[src/rtl/register_file.sv]
// Two-read/one-write register file with hardwired-zero r0 and combinational reads.
// Define REGFILE_BYPASS_EN to forward same-cycle write data to matching read ports.
module register_file #(
  parameter int DATA_WIDTH = 32,
  parameter int ADDR_WIDTH = 5
) (
  input  logic                  clk,
  input  logic                  rst,
  input  logic [ADDR_WIDTH-1:0] read_reg1,
  input  logic [ADDR_WIDTH-1:0] read_reg2,
  input  logic [ADDR_WIDTH-1:0] write_reg,
  input  logic [DATA_WIDTH-1:0] write_data,
  input  logic                  reg_write,
  output logic [DATA_WIDTH-1:0] read_data1,
  output logic [DATA_WIDTH-1:0] read_data2
);

  localparam int DEPTH = 2 ** ADDR_WIDTH;

  logic [DATA_WIDTH-1:0] bank [DEPTH];
  logic                  write_en;

  assign write_en = reg_write && (write_reg != '0);

  // r0 has no storage; it is tied to zero so every read path sees 0.
  assign bank[0] = '0;

  genvar gi;
  generate
    for (gi = 1; gi < DEPTH; gi++) begin : g_reg
      logic [DATA_WIDTH-1:0] value_reg;

      always_ff @(posedge clk or posedge rst) begin
        if (rst) begin
          value_reg <= '0;
        end else if (write_en && (write_reg == ADDR_WIDTH'(gi))) begin
          value_reg <= write_data;
        end
      end

      assign bank[gi] = value_reg;
    end
  endgenerate

`ifdef REGFILE_BYPASS_EN
  logic hit1;
  logic hit2;

  assign hit1 = write_en && (write_reg == read_reg1);
  assign hit2 = write_en && (write_reg == read_reg2);

  always_comb begin
    read_data1 = bank[read_reg1];
    read_data2 = bank[read_reg2];
    if (hit1) read_data1 = write_data;
    if (hit2) read_data2 = write_data;
    // Reset forces zero even when a bypass hit would otherwise forward data.
    if (rst) begin
      read_data1 = '0;
      read_data2 = '0;
    end
  end
`else
  always_comb begin
    read_data1 = bank[read_reg1];
    read_data2 = bank[read_reg2];
    if (rst) begin
      read_data1 = '0;
      read_data2 = '0;
    end
  end
`endif

endmodule

[config.mk]
export PLATFORM = asap7
export DESIGN_NAME = register_file
export DESIGN_NICKNAME = d
export VERILOG_FILES = /design/src/rtl/register_file.sv
export SDC_FILE = /design/constraint.sdc
export NUM_CORES = 2
export LEC_CHECK = 0
export BUFFER_PORTS_ARGS = -buffer_cell BUFx2_ASAP7_75t_R
export CORE_ASPECT_RATIO = 1.5
export CORE_MARGIN = 2.5
export CORE_UTILIZATION = 45
export CORNER = WC
export DETAILED_ROUTE_END_ITERATION = 10
export PLACE_DENSITY = 0.6
export SETUP_SLACK_MARGIN = 20.0
export SLEW_MARGIN = 20
export SYNTH_ARGS = -nofsm -noshare
export SYNTH_HDL_FRONTEND = slang
export SYNTH_SLANG_ARGS = --single-unit
[constraint.sdc]
# times in ps, capacitances in fF
create_clock -name clk -period 9090 [get_ports clk]
set_clock_uncertainty 20 [all_clocks]
set_input_delay 909 -clock clk [delete_from_list [all_inputs] [get_ports clk]]
set_output_delay 909 -clock clk [all_outputs]
set_load 10 [all_outputs]
==> results_dict.tcl <==
set metrics [dict create \
    run_status "completed" \
    root_buffer_cell "BUFx16f_ASAP7_75t_R" \
    detailedPlacementHpwl_um 17700 \
    rows 205 \
    final_critical_path_time_including_i_o_delays_and_setup_ps 2676 \
    worst-path-buf-inv 5 \
    critical_path.max_fanout 68 \
    post_dp_area_um2 957 \
    die_height_um 60.7 \
    detail_route.first_pass.iterations 5 \
    post_cts.repair.setup_buffers 0 \
    wl_per_cell_um 3.60 \
    final.setup.tns_ps 0 \
    timing_hold_violations_final 0 \
    floorplan.io_pins 114 \
    clock_path_buffers 3 \
    critical_setup_path_class "in -> out" \
    crit_path_top_delay_cell "BUFx5_ASAP7_75t_R" \
    grt_pass1_wl_um 40800 \
    hold_class "reg -> reg" \
    cp_num_cells 10 \
    asyncSetResetFlopFracSynth_pct 100 \
    holdCritStartpoint "g_reg[16].value_reg[27]$_DFFE_PP0P_" \
    gp_routability_congestion 0.593 \
    grt.overflow.total 0 \
    reg_to_reg_startpoint "g_reg[18].value_reg[29]$_DFFE_PP0P_" \
    buffer_ports.inserted 113 \
    globalRouteTotalUtil_pct 13.2 \
    worstRegToRegCells 2 \
    routed_via_density 8.90 \
    cts.repair.resized 0 \
    largest_reg_flops 992 \
    fmaxAchievable_ghz 0.374 \
    timing.max_slew.rel_slack_pct 13.6 \
    synth_sequential_area_ratio_pct 40.4 \
    final_nets 7620 \
    syn_area_per_cell_um2 0.134 \
    core_mm2 0.00205 \
    drc 0 \
    period_share_pct 29.4 \
    yosysWarnings 1 \
    crit_end_category "primary output" \
    cts_num_sinks 992 \
    arrival_ps 1747 \
    timing.critical_path.slowest_cell_delay_ps 126 \
    cts_tree "done" \
    clk_pin_slew_worst_paths_ps 24 \
    rsz_0062_raised_after_global_routing "no" \
    critical_path.reg2reg.endpoint "g_reg[18].value_reg[29]$_DFFE_PP0P_" \
    crit_path_from "read_reg1[0]" \
    mostFrequentLayoutCell "NAND2x1_ASAP7_75t_R" \
    slew_violations 0 \
    start_kind "primary input" \
    synthFlopType "DFFASRHQNx1_ASAP7_75t_R" \
    post_cts_hold_buffer_count 0 \
    drt_first_iter_violations 2175 \
    die_w_um 42.1 \
    vias 72300 \
    critPathRequiredTime_ps 8161 \
    finalSetupViolCount 0 \
    antennaDiodeCount 0 \
    timing.critical_path.cells "BUFx8 -> BUFx2 -> BUFx5 -> BUFx5 -> NOR2x1 -> AO21x1 -> AO221x1 -> OAI22x1 -> AOI221x1 -> BUFx2" \
    power_density_mw_per_mm2 352 \
    total_leakage_power_nw 9040 \
    cts_max_level 2 \
    detail-route-antenna-nets 0 \
    most-common-layout-cells "NAND2x1_ASAP7_75t_R (1,266), OA21x2_ASAP7_75t_R (1,184), DFFASRHQNx1_ASAP7_75t_R (992), TIEHIx1_ASAP7_75t_R (992), AO21x1_ASAP7_75t_R (762)" \
    detail_route.wirelength_um 29200 \
    floorplan.die_area_mm2 0.00256 \
    worst_margin_pin_slew_ps 276 \
    maximum_number_of_pins_on_one_net_before_global_route_repair 86 \
    worst_setup_path_endpoint "read_data1[26]" \
    first_global_vias 60500 \
    initial_standard_cell_utilization_of_the_core_pct 45.3 \
    drive_gt1_share_pct 30.6 \
    maxCapViolations 0 \
    reg2reg_slack_ps 8846 \
    instance_count_of_the_mapped_netlist 6959 \
    regArea_um2 376 \
    flow.area_growth_from_synthesis_pct 6.69 \
    ys_seq_elements 992 \
    worst_ir_drop_vdd_uv 255 \
    clock_latency_ps 131 \
    yosysUniqueCellTypes 31 \
    total_power_after_layout_mw 0.350 \
    cp_top_family "buffers and inverters" \
    synth_area_um2 931 \
    cts_buffers 54 \
    layout.cell_area.non_filler_um2 993 \
    multi_input_combinational_cell_area_um2 475 \
    final.fill_count 10700 \
]
metrics by stage:
stage,setup slack [ps],hold WS [ps],std cells,util (%)
floorplan,1528,80.4,7950,-
global placement,6454,82.9,7996,46.5
detailed placement,6455,82.3,8004,46.6
CTS,6455,83.3,8102,48.1
global route,6419,85.9,8125,48.4
finish,6414,83.1,8125,48.4
worst min-delay path by stage:
stage	end	slack, ps	cells after the start
after floorplan	g_reg[16].value_reg[0]$_DFFE_PP0P_	80	2
after global placement	g_reg[19].value_reg[10]$_DFFE_PP0P_	83	2
after detailed placement	g_reg[19].value_reg[10]$_DFFE_PP0P_	82	2
after CTS	g_reg[16].value_reg[25]$_DFFE_PP0P_	83	2
after global routing	g_reg[16].value_reg[31]$_DFFE_PP0P_	86	2
final	g_reg[16].value_reg[27]$_DFFE_PP0P_	83	2
layout make-up:
| type | instances | area share [%] |
|---|---|---|
| flip-flops and latches | 992 | 37.9 |
| clock inverters | 6 | 0.0499 |
| tie cells | 992 | 4.37 |
| multi-input cells | 4735 | 47.9 |
| well taps | 513 | 1.51 |
| clock buffers | 92 | 2.99 |
| inverters | 494 | 2.22 |
| repair buffers | 301 | 3.14 |
per-layer routing:
layer / GRT usage, % / wire, um / vias up
M7: 0 / 0 / -
M6: 0 / 6 / 0
M5: 2.53 / 822 / 6
M4: 2.59 / 3230 / 458
M3: 30.2 / 15800 / 5333
M2: 28.0 / 9310 / 42400
M1: - / - / 24100
power breakdown:
group / internal, mW / switching [mW] / total [mW]
clock: 0.0569 / 0.0366 / 0.0941
combinational: 0.0579 / 0.0499 / 0.114
sequential: 0.122 / 0.0171 / 0.142
synth_stat cells (13+ instances only):
master,n,area share [%]
AND2x2_ASAP7_75t_R,143,1.3
AO21x1_ASAP7_75t_R,762,7.2
AO221x1_ASAP7_75t_R,252,3.9
AOI221x1_ASAP7_75t_R,62,1.4
BUFx2_ASAP7_75t_R,538,4.2
BUFx3_ASAP7_75t_R,180,1.7
DFFASRHQNx1_ASAP7_75t_R,992,40
INVx1_ASAP7_75t_R,493,2.3
NAND2x1_ASAP7_75t_R,1266,12
NAND2x2_ASAP7_75t_R,13,0.20
NOR2x1_ASAP7_75t_R,379,3.6
OA211x2_ASAP7_75t_R,576,7.2
OA21x2_ASAP7_75t_R,1184,13
OAI22x1_ASAP7_75t_R,62,0.97
worst min-delay path: cells and delay by family, from the launching register on:
family             cells  cell delay [ps]
AOI/OAI and AO/OA      1               24
DFF                    1               87
and+or+nand+nor        1               17
cell families after synthesis:
| group | Yosys count | synth area share (%) |
|---|---|---|
| AO/OA/AOI/OAI | 2907 | 33.8 |
| buffers and inverters | 1231 | 8.53 |
| flip-flops | 992 | 40.4 |
| other | 1 | 0.00470 |
| AND/OR/NAND/NOR | 1828 | 17.3 |
Note: power is estimated with default switching activity, not from simulation.
